--- src/rtl/ppu_pkg.sv ---
// Shared posit types, constants and helpers for the operand front end.
// posit_t is sized for the widest supported posit (N <= 64); narrower users pass their width.
package ppu_pkg;

    localparam int MAX_N = 64;

    typedef enum logic [2:0] {
        OP_ADD = 3'd0,
        OP_SUB = 3'd1,
        OP_MUL = 3'd2,
        OP_DIV = 3'd3,
        OP_FMA = 3'd4,
        OP_F2P = 3'd5
    } operation_e;

    typedef logic [MAX_N-1:0] posit_t;

    localparam posit_t ZERO = '0;

    // NAR for an n-bit posit: a single 1 in the sign position.
    function automatic posit_t nar(input int n);
        return posit_t'(1) << (n - 1);
    endfunction

    function automatic posit_t width_mask(input int n);
        return (n >= MAX_N) ? '1 : ((posit_t'(1) << n) - posit_t'(1));
    endfunction

    // Two's complement negation modulo 2^n.
    function automatic posit_t c2(input posit_t x, input int n);
        return (~x + posit_t'(1)) & width_mask(n);
    endfunction

    // Two's complement magnitude; NAR maps onto itself, the largest magnitude.
    function automatic posit_t posit_abs(input posit_t x, input int n);
        return ((x & nar(n)) != ZERO) ? c2(x, n) : x;
    endfunction

endpackage

--- src/rtl/operand_classify.sv ---
// Combinational operand conditioning: SUB->ADD rewrite, magnitude ordering for
// ADD, and detection of special/trivial results that bypass the datapath.
module operand_classify
    import ppu_pkg::*;
#(
    parameter int N = 16
) (
    input  operation_e     op,
    input  logic [N-1:0]   p1,
    input  logic [N-1:0]   p2,
    input  logic [N-1:0]   p3,
    output operation_e     op_c,
    output logic [N-1:0]   p1_c,
    output logic [N-1:0]   p2_c,
    output logic [N-1:0]   p3_c,
    output logic           special,
    output logic [N-1:0]   special_bits
);

    localparam logic [N-1:0] NAR_N = {1'b1, {(N-1){1'b0}}};

    posit_t a1, a2, a3, n2;
    logic   is_sub, addsub, swap;
    logic   z1, z2, nar1, nar2, nar3;

    always_comb begin
        a1     = posit_t'(p1);
        a2     = posit_t'(p2);
        a3     = posit_t'(p3);
        is_sub = (op == OP_SUB);
        addsub = (op == OP_ADD) || is_sub;
        n2     = is_sub ? c2(a2, N) : a2;
        swap   = addsub && (posit_abs(n2, N) > posit_abs(a1, N));

        op_c = is_sub ? OP_ADD : op;
        p1_c = swap ? n2[N-1:0] : p1;
        p2_c = addsub ? (swap ? p1 : n2[N-1:0]) : p2;
        p3_c = p3;

        z1   = (a1 == ZERO);
        z2   = (a2 == ZERO);
        nar1 = (a1 == nar(N));
        nar2 = (a2 == nar(N));
        nar3 = (a3 == nar(N));

        // Priority chain: the first rule that matches decides the result.
        special      = 1'b0;
        special_bits = '0;
        if (op == OP_F2P) begin
            special = 1'b0;
        end else if (nar1 || nar2 || (op == OP_FMA && nar3)) begin
            special      = 1'b1;
            special_bits = NAR_N;
        end else if (op == OP_DIV && z2) begin
            special      = 1'b1;
            special_bits = NAR_N;
        end else if (((op == OP_MUL || op == OP_DIV) && z1) || (op == OP_MUL && z2)) begin
            special = 1'b1;
        end else if (op == OP_FMA && (z1 || z2)) begin
            special      = 1'b1;
            special_bits = p3;
        end else if (addsub && z1) begin
            special      = 1'b1;
            special_bits = n2[N-1:0];
        end else if (addsub && z2) begin
            special      = 1'b1;
            special_bits = p1;
        end else if (addsub && (a1 == c2(n2, N))) begin
            special = 1'b1;
        end
    end

endmodule

--- src/rtl/operand_conditioner.sv ---
// Operand conditioning stage with one-cycle latency, an optional two-entry skid
// buffer and a saturating count of special results accepted.
module operand_conditioner
    import ppu_pkg::*;
#(
    parameter int N    = 16,
    parameter int SKID = 1
) (
    input  logic           clk_i,
    input  logic           rst_i,
    input  logic           in_valid_i,
    output logic           in_ready_o,
    input  operation_e     op_i,
    input  logic [N-1:0]   p1_i,
    input  logic [N-1:0]   p2_i,
    input  logic [N-1:0]   p3_i,
    output logic           out_valid_o,
    input  logic           out_ready_i,
    output operation_e     op_o,
    output logic [N-1:0]   p1_o,
    output logic [N-1:0]   p2_o,
    output logic [N-1:0]   p3_o,
    output logic           special_tag_o,
    output logic [N-1:0]   special_bits_o,
    output logic [15:0]    special_cnt_o
);

    typedef struct packed {
        operation_e   op;
        logic [N-1:0] p1;
        logic [N-1:0] p2;
        logic [N-1:0] p3;
        logic         tag;
        logic [N-1:0] bits;
    } set_t;

    set_t        in_set, main_q, skid_q;
    logic        main_v, skid_v;
    logic        push, pop;
    logic [15:0] cnt_q;

    operand_classify #(.N(N)) u_classify (
        .op           (op_i),
        .p1           (p1_i),
        .p2           (p2_i),
        .p3           (p3_i),
        .op_c         (in_set.op),
        .p1_c         (in_set.p1),
        .p2_c         (in_set.p2),
        .p3_c         (in_set.p3),
        .special      (in_set.tag),
        .special_bits (in_set.bits)
    );

    // Handshake: a set moves on a side only in a cycle where valid and ready are
    // both high; ready never depends on in_valid_i, and a presented output holds
    // unchanged until it is taken.
    always_comb begin
        if (SKID != 0) in_ready_o = ~main_v | out_ready_i | ~skid_v;
        else           in_ready_o = ~main_v | out_ready_i;
        push = in_valid_i & in_ready_o;
        pop  = main_v & out_ready_i;
    end

    // The skid slot only fills when main is held; with SKID=0 ready blocks that case.
    always_ff @(posedge clk_i or posedge rst_i) begin
        if (rst_i) begin
            main_v <= 1'b0;
            skid_v <= 1'b0;
            main_q <= '0;
            skid_q <= '0;
            cnt_q  <= '0;
        end else begin
            if (pop) begin
                if (skid_v) begin
                    main_q <= skid_q;
                    if (push) skid_q <= in_set;
                    else      skid_v <= 1'b0;
                end else if (push) begin
                    main_q <= in_set;
                end else begin
                    main_v <= 1'b0;
                end
            end else if (push) begin
                if (!main_v) begin
                    main_q <= in_set;
                    main_v <= 1'b1;
                end else begin
                    skid_q <= in_set;
                    skid_v <= 1'b1;
                end
            end
            if (push && in_set.tag && cnt_q != 16'hFFFF) cnt_q <= cnt_q + 16'd1;
        end
    end

    assign out_valid_o    = main_v;
    assign op_o           = main_q.op;
    assign p1_o           = main_q.p1;
    assign p2_o           = main_q.p2;
    assign p3_o           = main_q.p3;
    assign special_tag_o  = main_q.tag;
    assign special_bits_o = main_q.bits;
    assign special_cnt_o  = cnt_q;

endmodule

--- config.mk ---
export PLATFORM = ihp-sg13g2
export DESIGN_NAME = operand_conditioner
export DESIGN_NICKNAME = d
export VERILOG_FILES = /design/src/rtl/ppu_pkg.sv /design/src/rtl/operand_classify.sv /design/src/rtl/operand_conditioner.sv
export SDC_FILE = /design/constraint.sdc
export NUM_CORES = 1
export LEC_CHECK = 0
export BUFFER_PORTS_ARGS = -buffer_cell sg13g2_buf_1
export CORE_MARGIN = 22
export CORE_UTILIZATION = 31
export DETAILED_ROUTE_END_ITERATION = 10
export PLACE_DENSITY = 0.49
export SLEW_MARGIN = 25
export SYNTH_ARGS = -nofsm -noshare
export SYNTH_HDL_FRONTEND = slang
export SYNTH_SLANG_ARGS = --single-unit
--- constraint.sdc ---
create_clock -name clk_i -period 3.1 [get_ports clk_i]
set_input_delay 0.31 -clock clk_i [delete_from_list [all_inputs] [get_ports clk_i]]
set_output_delay 0.31 -clock clk_i [all_outputs]
set_load 0.05 [all_outputs]
# After elaboration in Yosys (flattened, before gate mapping)
# Cells that the tools add are included.
[totals] in_bits=55 ff_bits=154 out_inout_bits=86 wordCells=110
[op_classes] n_eq_ne=14 reduce_logical=27 bitwise=9 order_cmp=1 n_mux=40 add_sub_neg=4
[ops] op="two-way mux 68 bit" n=9
[ops] op="two-way mux 16 bit" n=12
[ops] op="adder 16 x 1 -> 16 bit (second input constant)" n=4
[ops] op="greater-than comparator 64 bit" n=1
[ops] op="two-way mux 64 bit" n=1
[ops] op="== test 16 bit (second input constant)" n=3
[ops] op="inverter 16 bit" n=3
[ops] op="zero test 16 bit" n=2
[ops] op="two-way mux 1 bit" n=17
[ops] op="== test 16 bit" n=1
[ops] op="inequality test 16 bit (second input constant)" n=1
[ops] op="logical AND 1 bit" n=11
[ops] op="AND reduction 3 bit" n=3
[ops] op="== test 3 x 2 -> 1 bit (second input constant)" n=2
[ops] op="== test 3 bit (second input constant)" n=2
[ops] op="logical OR 1 bit" n=6
[ops] op="inequality test 2 bit (second input constant)" n=3
[ops] op="nonzero test 2 bit" n=3
[ops] op="== test 3 x 1 -> 1 bit (second input constant)" n=1
[ops] op="zero test 3 bit" n=1
[ops] op="two-way mux 3 bit" n=1
[ops] op="AND 1 bit" n=2
[ops] op="inequality test 2 x 1 -> 1 bit (second input constant)" n=1
[ops] op="inverter 1 bit" n=2
[ops] op="2 further kinds" n=3

# Logic depth before layout (Yosys ltp)
# Gate-level depths: netlist of run 1.
[depth] ltp_word=18 ltp_mapped=16 depth_no_buf=11

# Modules after synthesis
# A second synthesis of run 1 with hierarchy kept.
[hier_totals] cells_unflattened=1367 area_unflattened_um2=20353.7
[by_module_without_submodules] module="operand_conditioner" area_each_um2=12622.8 instances=1 cells_per_inst=621
[by_module_without_submodules] module="operand_classify" area_each_um2=7730.9 instances=1 cells_per_inst=746

# Worst setup path after synthesis of run 1
# No wires, ideal clock.
[synth_timing] path_type="input to register" from="input p2_i[2]" to="register main_q, in the netlist p1_o[8]" stages=15 t_arrival_ns=2.153 t_required_ns=2.981 setup_slack_ns=0.829 path_buffers=4 cell_sequence="buf_2 > nor4_2 > nand4_1 > buf_4 > a221oi_1 > xnor2_1 > a21o_1 > o21ai_1 > nor4_2 > a221oi_1 > nor2b_2 > buf_8 > buf_16 > mux2_2 > a21o_1"
[synth_via] elab_chain_cells=12 elab_cells_between_ends=14
[synth_lines] element="start, declared" line_no="operand_conditioner.sv:15" text="input logic [N-1:0] p2_i,"
[synth_lines] element="inverter 16 bit" line_no="ppu_pkg.sv:31" text="return (~x + posit_t'(1)) & width_mask(n);"
[synth_lines] element="adder 16 x 1 -> 16 bit" line_no="ppu_pkg.sv:31"
[synth_lines] element="two-way mux 16 bit *" line_no="operand_classify.sv:32" text="n2 = is_sub ? c2(a2, N) : a2;"
[synth_lines] element="inverter 16 bit" line_no="ppu_pkg.sv:31"
[synth_lines] element="adder 16 x 1 -> 16 bit" line_no="ppu_pkg.sv:31"
[synth_lines] element="two-way mux 64 bit" line_no="ppu_pkg.sv:36" text="return ((x & nar(n)) != ZERO) ? c2(x, n) : x;"
[synth_lines] element="greater-than comparator 64 bit" line_no="operand_classify.sv:33" text="swap = addsub && (posit_abs(n2, N) > posit_abs(a1, N));"
[synth_lines] element="logical AND 1 bit" line_no="operand_classify.sv:33"
[synth_lines] element="two-way mux 16 bit *" line_no="operand_classify.sv:36" text="p1_c = swap ? n2[N-1:0] : p1;"
[synth_lines] element="two-way mux 68 bit (on tied branches)" line_no="operand_conditioner.sv:85, operand_conditioner.sv:79"
[synth_lines] element="two-way mux 68 bit (on tied branches)" line_no="operand_conditioner.sv:84, operand_conditioner.sv:75"
[synth_lines] element="two-way mux 68 bit *" line_no="operand_conditioner.sv:74" text="if (pop) begin"
[synth_lines] element="end signal, assigned" line_no="operand_conditioner.sv:76" text="main_q <= skid_q;"
[synth_lines] element="end signal, assigned" line_no="operand_conditioner.sv:80" text="main_q <= in_set;"
[synth_lines] element="end signal, assigned" line_no="operand_conditioner.sv:86" text="main_q <= in_set;"
[synth_lines] element="end, declared" line_no="operand_conditioner.sv:37" text="set_t in_set, main_q, skid_q;"
# Every way passes the cells marked *; elsewhere a longest branch is shown, timed or not. The select of a mux whose other input is x is not followed.
# A chain may end at the register's enable or synchronous reset.

# Worst setup path in the final report of run 1
[layout_timing] from="input p2_i[4]" to="register main_q, in the netlist p1_o[11]"
# Same word-level chain as after synthesis.

==> results of run 1 <==
==> registers in the layout, indices dropped and copies added, names as in the netlist <==
signal,cells
skid_q,68
p1_o,16
p2_o,16
p3_o,16
special_bits_o,16
special_cnt_o,16
op_o,3
out_valid_o,1
skid_v,1
special_tag_o,1
==> kinds of logic after synthesis <==
| logic type | after synthesis |
|---|---|
| buffers and inverters | 167 |
| flip-flops | 154 |
| AND/OR/NAND/NOR | 349 |
| multiplexers | 92 |
| XOR/XNOR | 76 |
| AO/OA/AOI/OAI | 261 |
==> cell usage in the layout (no fill, tap or decap), types with 22 or more instances in the layout <==
| master | count |
|---|---|
| a21o_1 | 47 |
| a21oi_1 | 77 |
| a221oi_1 | 25 |
| a22oi_1 | 41 |
| and2_1 | 48 |
| buf_1 | 267 |
| buf_8 | 36 |
| dfrbpq_1 | 154 |
| inv_1 | 59 |
| mux2_1 | 82 |
| nand2_1 | 87 |
| nand3_1 | 22 |
| nand4_1 | 25 |
| nor2_1 | 51 |
| nor3_1 | 33 |
| o21ai_1 | 71 |
| xnor2_1 | 59 |
==> routing by layer <==
layer	vias up	global-route usage
Metal5	-	0
Metal1	4396	-
Metal2	4032	0.173
Metal3	113	0.132
Metal4	2	0.000589
==> stage by stage <==
step	cell area, µm²	hold slack (ns)	std cells	worst slack, ns	power (µW)
floorplan	17700	0.263	1099	0.829	4500
global placement	18700	0.270	1263	0.280	4890
detailed placement	18700	0.275	1263	0.232	4890
CTS	20200	0.146	1318	0.656	7130
global route	20200	0.159	1318	0.356	7360
finish	20200	0.191	1318	0.554	7070
==> power breakdown <==
group / internal (µW) / total (µW) / switching (µW)
logic: 481 / 1380 / 902
clock network: 1530 / 2220 / 684
registers: 3310 / 3470 / 159
==> worst max-delay path, delay by kind of cell <==
family          cells  cell delay (ns)
buf+inv             3             0.40
compound gates      5             0.77
xor+xnor            1             0.17
simple gates        4             0.94
mux                 1             0.22
==> layout make-up <==
cell class,instances,area (µm²),area share
clock buffers,49,1500,0.0745
clock inverters,6,32.7,0.00162
inverters,54,296,0.0146
multi-input cells,778,8750,0.433
flip-flops and latches,154,7540,0.373
repair buffers,277,2070,0.103
==> worst max-delay path by stage <==
stage	startpoint	to	cells after the start	slack (ns)
finish	p2_i[4]	p1_o[11]	14	0.55
global route	p2_i[4]	skid_q[44]	14	0.36
CTS	p2_i[4]	skid_q[44]	14	0.66
detailed placement	p2_i[4]	p1_o[11]	14	0.23
global placement	p2_i[4]	p1_o[12]	14	0.28
floorplan	p2_i[2]	p1_o[8]	15	0.83
==> impl_metrics.py, run 1 <==
metrics = {
    "sta": {
        "period_needed_ns": 2.55,
        "setup_violations": 0,
        "slew_headroom": 0.837,
        "hold_violations": 0,
        "slew_viol_final": 0,
        "drv_fanout": 1,
        "rsz0062_at_grt": "no",
        "tns_ns": 0,
        "worst_slew_pin_slew_ns": 0.409,
        "period_share": 0.821,
        "fin_skew_ns": 0.00479,
        "max_freq_ghz": 0.393,
    },
    "drt": {
        "drc_errors": 0,
        "metal2_length_um": 22800,
        "firstDrtPassIters": 4,
        "avgRoutedWirePerCell_um": 35.2,
        "routed-wl-metal4_um": 921,
        "wl_metal3_um": 22600,
        "wl_um": 46400,
        "antenna_left": 0,
        "viasPerCell": 6.48,
        "highest_layer": "Metal5",
        "first_iter_violations": 437,
        "vias": 8543,
    },
    "floorplanning": {
        "tap_cells": 0,
        "rows": 63,
        "die_x_um": 283,
        "die_h_um": 283,
        "start_util": 0.312,
        "core_area_um2": 56900,
        "io_pins": 141,
        "die_area_um2": 80200,
    },
    "final_layout": {
        "nets": 1369,
        "n_antenna_cell": 0,
        "utilization": 0.355,
        "syn_to_final_growth_pct": 13.8,
        "drive_above_1_share": 0.0630,
        "n_fill_cell": 3713,
    },
    "min_path": {
        "worstHoldStart": "in_valid_i",
        "whs_endpoint": "out_valid_o",
        "min_path_type": "input port to register",
        "hold_depth": 2,
    },
    "global_routing": {
        "grt_max_degree": 17,
        "grt_first_pass_wirelength_um": 68200,
        "antenna_found_initial": 0,
        "first_global_vias": 9112,
        "grt-ovfl-total": 0,
        "grtUsageTotal": 0.0755,
    },
    "clock_network": {
        "postCtsHoldBufs": 0,
        "cts.repair.resized": 0,
        "cts_buffers": 49,
        "htree_levels": 5,
        "clkTransAtPathRegs_ns": 0.03,
        "cts_tree": "built",
        "clk_path_buf_depth": 3,
        "cts_setup_buffers": 0,
        "clock_latency_ns": 0.37,
        "cts.sinks": 154,
        "cts_root_buf": "buf_8",
    },
    "placement": {
        "io_buffers": 140,
        "gp_congestion": 0.526,
        "hpwlAfterDp_um": 36900,
    },
    "pwr": {
        "vdd_drop_max_mv": 4.52,
        "powerDensity_nw_per_um2": 350,
        "p_leak_uw": 2.39,
    },
    "yosys": {
        "ys.flop_type": "dfrbpq_1",
        "synth_area_um2": 17700,
        "yosys_register_bits": 154,
        "synth_compound_area_frac": 0.155,
        "synthXorXnorAreaFrac": 0.0622,
        "synth-simple-area-share": 0.181,
        "yosys-top-cells-count": "dfrbpq_1 (154), nand2_1 (87), mux2_1 (82)",
        "netlist_instances": 1099,
        "yosysUniqueCellTypes": 37,
        "synth_comb_area_leader": "simple AND/OR/NAND/NOR gates",
        "synth_top_area_frac": 0.425,
        "yosysTopAreaCell": "dfrbpq_1",
        "syn-num-nets": 1154,
        "synth.most_common_cell": "dfrbpq_1",
        "ys_seq_area_frac": 0.425,
        "synth_mux_area_frac": 0.0951,
        "yosys_warnings": 1,
        "syn_area_per_cell_um2": 16.1,
        "synth_area_leaders": "dfrbpq_1 (43%), mux2_1 (8.4%), xnor2_1 (4.8%), a21oi_1 (3.9%), o21ai_1 (3.6%)",
    },
    "critical_path": {
        "worstReg2RegEnd": "p3_o[6]",
        "crit_slowest_cell": "nand3_1",
        "worstPathMaxFanout": 8,
        "endpoint_kind": "register",
        "reg2regPathDepth": 9,
        "r2r_slack_ns": 1.17,
        "critPathRequiredTime_ns": 3.36,
        "critical_path.cell_chain": "buf_1 -> nor4_2 -> nand3_1 -> o21ai_1 -> xnor2_1 -> a221oi_1 -> a22oi_1 -> nor4_2 -> a221oi_1 -> nor2b_2 -> buf_8 -> buf_2 -> mux2_2 -> a21o_1",
        "critPathKind": "input port to register",
        "critPathMaxStageDelay_ns": 0.37,
        "start_kind": "input port",
        "r2r-start": "out_valid_o",
        "arrival_ns": 2.81,
    },
    "status": {
        "status": "complete, but fails checks",
        "violations": "fanout limit",
    },
    "flow_run": {
        "maxCapViolations": 0,
    },
}
No activity file was read; power rests on OpenSTA's default activity.
==> run 2: changes to the inputs <==
Settings changed: PLACE_DENSITY 0.49 to 0.47.
Clock period 3.1 ns to 2.4 ns, I/O delays scaled along.
==> run 2 against run 1 <==
- register-to-register slack worse by 0.57 ns
- final cell count rose by 8.4%
- sequential power is 29% higher
- design area is 4.8% higher
- power is 30% higher
- global-route usage increased by 0.14 points
- worst setup slack got worse by 0.31 ns
- utilization up 1.7 points
- the run still ends with fanout limit unresolved
==> impl_metrics.py, run 2 (synthesized netlist as in run 1, its figures left out) <==
metrics = {
    "critical_path": {
        "critPathRequiredTime_ns": 2.65,
        "worstPathMaxFanout": 8,
        "endpoint_kind": "register",
        "reg2regPathDepth": 12,
        "r2r-start": "special_cnt_o[4]",
        "cp_num_buf_inv": 4,
        "start_kind": "input port",
        "endpoint": "special_cnt_o[8]",
        "arrival_ns": 2.41,
        "crit_slowest_cell": "and3_1",
        "critPathMaxStageDelay_ns": 0.24,
        "r2r_slack_ns": 0.60,
        "critical_path.cell_chain": "buf_1 -> nor4_2 -> buf_1 -> nand3_1 -> nor4_1 -> a21o_1 -> a22oi_1 -> nor4_1 -> buf_2 -> nand4_1 -> nand3_1 -> and3_1 -> buf_8 -> nand4_1 -> xnor2_1",
        "worstReg2RegEnd": "special_cnt_o[8]",
        "crit_start": "p2_i[0]",
        "critPathKind": "input port to register",
        "cp.depth": 15,
        "path_delay_family": "simple AND/OR/NAND/NOR gates",
    },
    "final_layout": {
        "largest_reg_flops": 68,
        "drive_above_1_share": 0.0791,
        "top_register": "skid_q",
        "final_cell_mix": "buf_1 (348), dfrbpq_1 (154), nand2_1 (87), mux2_1 (82), a21oi_1 (77)",
        "n_antenna_cell": 0,
        "nets": 1480,
        "stdcell_area_um2": 21200,
        "instances_no_fill": 1429,
        "syn_to_final_growth_pct": 19.3,
        "final_common_cell": "buf_1",
    },
    "clock_network": {
        "cts_root_buf": "buf_8",
        "cts_setup_buffers": 0,
        "cts.sinks": 154,
        "cts_tree": "built",
        "clk_path_buf_depth": 3,
        "cts_buffers": 49,
        "clkTransAtPathRegs_ns": 0.03,
        "postCtsHoldBufs": 0,
        "htree_levels": 5,
        "clock_latency_ns": 0.39,
        "cts.repair.resized": 0,
    },
    "sta": {
        "period_needed_ns": 2.16,
        "max_freq_ghz": 0.463,
        "period_share": 0.900,
        "worst_hold_slack_ns": 0.106,
        "tns_ns": 0,
        "worst_slew_pin_slew_ns": 0.419,
        "fin_skew_ns": 0.0163,
        "hold_violations": 0,
        "setup_violations": 0,
        "rsz0062_at_grt": "no",
        "drv_fanout": 1,
        "slew_viol_final": 0,
        "slew_headroom": 0.833,
    },
    "global_routing": {
        "first_global_vias": 9488,
        "grt-ovfl-total": 0,
        "antenna_found_initial": 0,
        "grt_first_pass_wirelength_um": 69900,
        "grtUsageTotal": 0.0769,
        "grt_max_degree": 17,
    },
    "floorplanning": {
        "die_x_um": 283,
        "start_util": 0.312,
        "die_h_um": 283,
        "die_area_um2": 80200,
        "core_area_um2": 56900,
        "rows": 63,
        "io_pins": 141,
        "tap_cells": 0,
    },
    "drt": {
        "drc_errors": 0,
        "antenna_left": 0,
        "wl_um": 46900,
        "firstDrtPassIters": 5,
        "avgRoutedWirePerCell_um": 32.8,
        "first_iter_violations": 493,
        "vias": 8990,
        "viasPerCell": 6.29,
    },
    "placement": {
        "io_buffers": 140,
        "dp.cells": 1374,
        "hpwlAfterDp_um": 38300,
        "gp_congestion": 0.523,
        "place_area_um2": 19600,
    },
    "status": {
        "violations": "fanout limit",
        "status": "complete, but fails checks",
    },
    "pwr": {
        "vdd_drop_max_mv": 9.34,
        "p_leak_uw": 2.33,
        "powerDensity_nw_per_um2": 434,
    },
    "flow_run": {
        "maxCapViolations": 0,
    },
    "min_path": {
        "min_path_type": "input port to register",
    },
}
==> run 2: cell types whose count changed in the layout (fill, tap and decap cells not counted) <==
cell | previous run | this run
buf_4 | 0 | 6
buf_2 | 7 | 26
buf_1 | 267 | 348
buf_8 | 36 | 41
==> run 2: cell type report <==
cell class / count / area [µm²]
clock inverters: 6 / 32.7
inverters: 54 / 296
flip-flops and latches: 154 / 7540
clock buffers: 49 / 1500
multi-input cells: 778 / 8750
repair buffers: 388 / 3040
fillers: 3730 / 35800
==> run 2: per-stage QoR <==
step / setup WS, ns / util / power, µW
global route: 0.0742 / 0.372 / 9580
detailed placement: -0.127 / 0.345 / 6370
global placement: -0.140 / 0.345 / 6350
floorplan: 0.199 / - / 5810
CTS: 0.264 / 0.372 / 9260
finish: 0.241 / 0.372 / 9180
==> run 2: report_power, final <==
group	total, µW	switching, µW	internal (µW)
clock network	2870	883	1980
registers	4480	204	4270
logic	1840	1180	658
==> run 2: layer usage <==
layer / up-vias / GRT usage / wire (µm)
Metal2: 4244 / 0.175 / 22900
Metal3: 137 / 0.136 / 23100
Metal5: - / 0 / 0
Metal1: 4609 / - / -
Metal4: 0 / 0.000375 / 886
==> run 2: how the worst min path moves through the flow <==
| stage | from | endpoint | slack [ns] | cells past startpoint |
|---|---|---|---|---|
| floorplan | skid_q[65] | skid_q[65] | 0.26 | 2 |
| global placement | special_bits_o[4] | special_bits_o[4] | 0.27 | 2 |
| detailed placement | special_bits_o[0] | special_bits_o[0] | 0.27 | 2 |
| CTS | out_ready_i | skid_v | 0.08 | 2 |
| global route | p3_i[2] | skid_q[19] | 0.03 | 2 |
| finish | p3_i[3] | skid_q[20] | 0.11 | 2 |
==> run 3: changes to the inputs <==
Clock period 2.4 ns to 2.1 ns, I/O delays scaled along.
==> run 3 against run 2 <==
- the run ends with fanout limit, setup timing unresolved
- worst setup slack got worse by 0.28 ns
- sequential share of layout area decreased by 1.3 points
- routed wire length rose by 0.29%
- utilization up 1.4 points
- first-iteration DRC count down 20%
- non-clock buffer count up 72
- highest routed layer is now Metal5
- clock power up 15%
- global-route usage about the same
- largest cell class unchanged
==> impl_metrics.py, run 3 (synthesized netlist as in run 1, its figures left out) <==
metrics = {
    "status": {
        "status": "complete, but fails checks",
        "violations": "fanout limit, setup timing",
    },
    "critical_path": {
        "critPathKind": "input port to register",
        "r2r-start": "special_cnt_o[4]",
        "critPathRequiredTime_ns": 2.36,
        "arrival_ns": 2.40,
        "start_kind": "input port",
        "reg2regPathDepth": 12,
        "r2r_slack_ns": 0.36,
        "endpoint_kind": "register",
        "worstReg2RegEnd": "special_cnt_o[11]",
        "worstPathMaxFanout": 8,
    },
    "drt": {
        "avgRoutedWirePerCell_um": 31.4,
        "viasPerCell": 6.04,
        "antenna_left": 0,
        "drc_errors": 0,
        "wl_um": 47100,
        "firstDrtPassIters": 4,
        "first_iter_violations": 392,
        "vias": 9061,
    },
    "placement": {
        "io_buffers": 140,
        "gp_congestion": 0.528,
        "hpwlAfterDp_um": 38700,
    },
    "pwr": {
        "p_leak_uw": 2.29,
        "powerDensity_nw_per_um2": 481,
        "vdd_drop_max_mv": 4.43,
    },
    "sta": {
        "max_freq_ghz": 0.468,
        "period_share": 1.02,
        "tns_ns": -0.613,
        "slew_headroom": 0.819,
        "slew_viol_final": 0,
        "setup_violations": 48,
        "period_needed_ns": 2.14,
        "hold_violations": 0,
        "drv_fanout": 1,
        "rsz0062_at_grt": "yes",
        "fin_skew_ns": 0.0173,
        "worst_slew_pin_slew_ns": 0.454,
        "setup_ws_ns": -0.0362,
    },
    "floorplanning": {
        "core_area_um2": 56900,
        "die_area_um2": 80200,
        "die_x_um": 283,
        "start_util": 0.312,
        "io_pins": 141,
        "rows": 63,
        "tap_cells": 0,
        "die_h_um": 283,
    },
    "final_layout": {
        "drive_above_1_share": 0.0939,
        "largest_reg_flops": 68,
        "utilization": 0.386,
        "final_cell_mix": "buf_1 (400), dfrbpq_1 (154), nand2_1 (86), mux2_1 (80), a21oi_1 (73)",
        "nets": 1552,
        "final_common_cell": "buf_1",
        "top_register": "skid_q",
        "n_fill_cell": 3706,
        "n_antenna_cell": 0,
        "syn_to_final_growth_pct": 23.9,
    },
    "global_routing": {
        "grt_max_degree": 17,
        "first_global_vias": 9732,
        "grtUsageTotal": 0.0772,
        "antenna_found_initial": 0,
        "grt-ovfl-total": 0,
        "grt_first_pass_wirelength_um": 70800,
    },
    "clock_network": {
        "cts.sinks": 154,
        "cts_buffers": 49,
        "clkTransAtPathRegs_ns": 0.03,
        "clk_path_buf_depth": 3,
        "cts_tree": "built",
        "htree_levels": 5,
        "cts_root_buf": "buf_8",
        "clock_latency_ns": 0.38,
    },
    "min_path": {
        "whs_endpoint": "out_valid_o",
        "min_path_type": "input port to register",
        "worstHoldStart": "in_valid_i",
        "hold_depth": 2,
    },
    "flow_run": {
        "maxCapViolations": 0,
    },
}
run 3: cell count changes in the layout (fill, tap and decap cells not counted), moves of 2 or more:
cell	change
buf_1	+52
mux2_2	+2
a21oi_2	+4
buf_16	+4
buf_2	+9
buf_4	+3
buf_8	+4
a21oi_1	-4
mux2_1	-2
run 3: through the flow:
stage | total power, µW | setup slack [ns] | instances | hold slack (ns) | cell area [µm²]
6_report | 10600 | -0.0362 | 1501 | 0.0726 | 22000
5_1_grt | 11000 | -0.153 | 1501 | 0.0204 | 22000
4_1_cts | 10600 | 0.0151 | 1494 | 0.0384 | 21700
3_5_place_dp | 7310 | -0.431 | 1439 | 0.275 | 20200
3_3_place_gp | 7290 | -0.429 | 1439 | 0.270 | 20200
2_1_floorplan | 6640 | -0.0141 | 1099 | 0.263 | 17800
run 3: worst max-delay path: stages:
cell,delay (ns)
buf_16,0.06
nor4_2,0.14
buf_2,0.13
buf_1,0.08
nand4_1,0.17
a221oi_1,0.19
buf_2,0.14
xnor2_1,0.11
o21ai_1,0.09
o21ai_1,0.17
buf_1,0.12
a21oi_2,0.04
a221oi_1,0.17
nor2b_2,0.09
buf_8,0.11
buf_16,0.09
mux2_2,0.16
a21o_1,0.12
run 3: worst max path at each step:
| stage | to | startpoint | cells after the start |
|---|---|---|---|
| 6_report | p1_o[12] | p2_i[7] | 18 |
| 4_1_cts | p1_o[12] | p2_i[5] | 16 |
| 3_3_place_gp | p1_o[9] | p2_i[3] | 18 |
| 2_1_floorplan | p1_o[8] | p2_i[4] | 15 |
| 5_1_grt | skid_q[36] | p2_i[7] | 17 |
| 3_5_place_dp | skid_q[45] | p2_i[5] | 18 |
run 3: layer usage:
metal / vias to the layer above / routed length (µm) / track usage
Metal1: 4754 / - / -
Metal5: - / 46 / 0
Metal3: 122 / 22900 / 0.135
Metal4: 2 / 635 / 0
Metal2: 4183 / 23500 / 0.177
run 3: power breakdown:
part	switching (µW)	internal [µW]
Clock	1030	2270
Combinational	1350	798
Sequential	246	4880
run 3: repair_timing:
item | CTS | global route
pin swaps | 0 | 23
setup endpoints to repair | 7 | 80
resized for setup | 1 | 21
setup buffers | 0 | 7
hold buffers | 0 | 0
run 3: cell type report:
type | count | area, µm² | area share
Clock buffer | 49 | 1500 | 0.0684
Clock inverter | 6 | 32.7 | 0.00149
Inverter | 54 | 296 | 0.0135
Multi-Input combinational cell | 778 | 8790 | 0.400
Sequential cell | 154 | 7540 | 0.343
Timing Repair Buffer | 460 | 3820 | 0.174
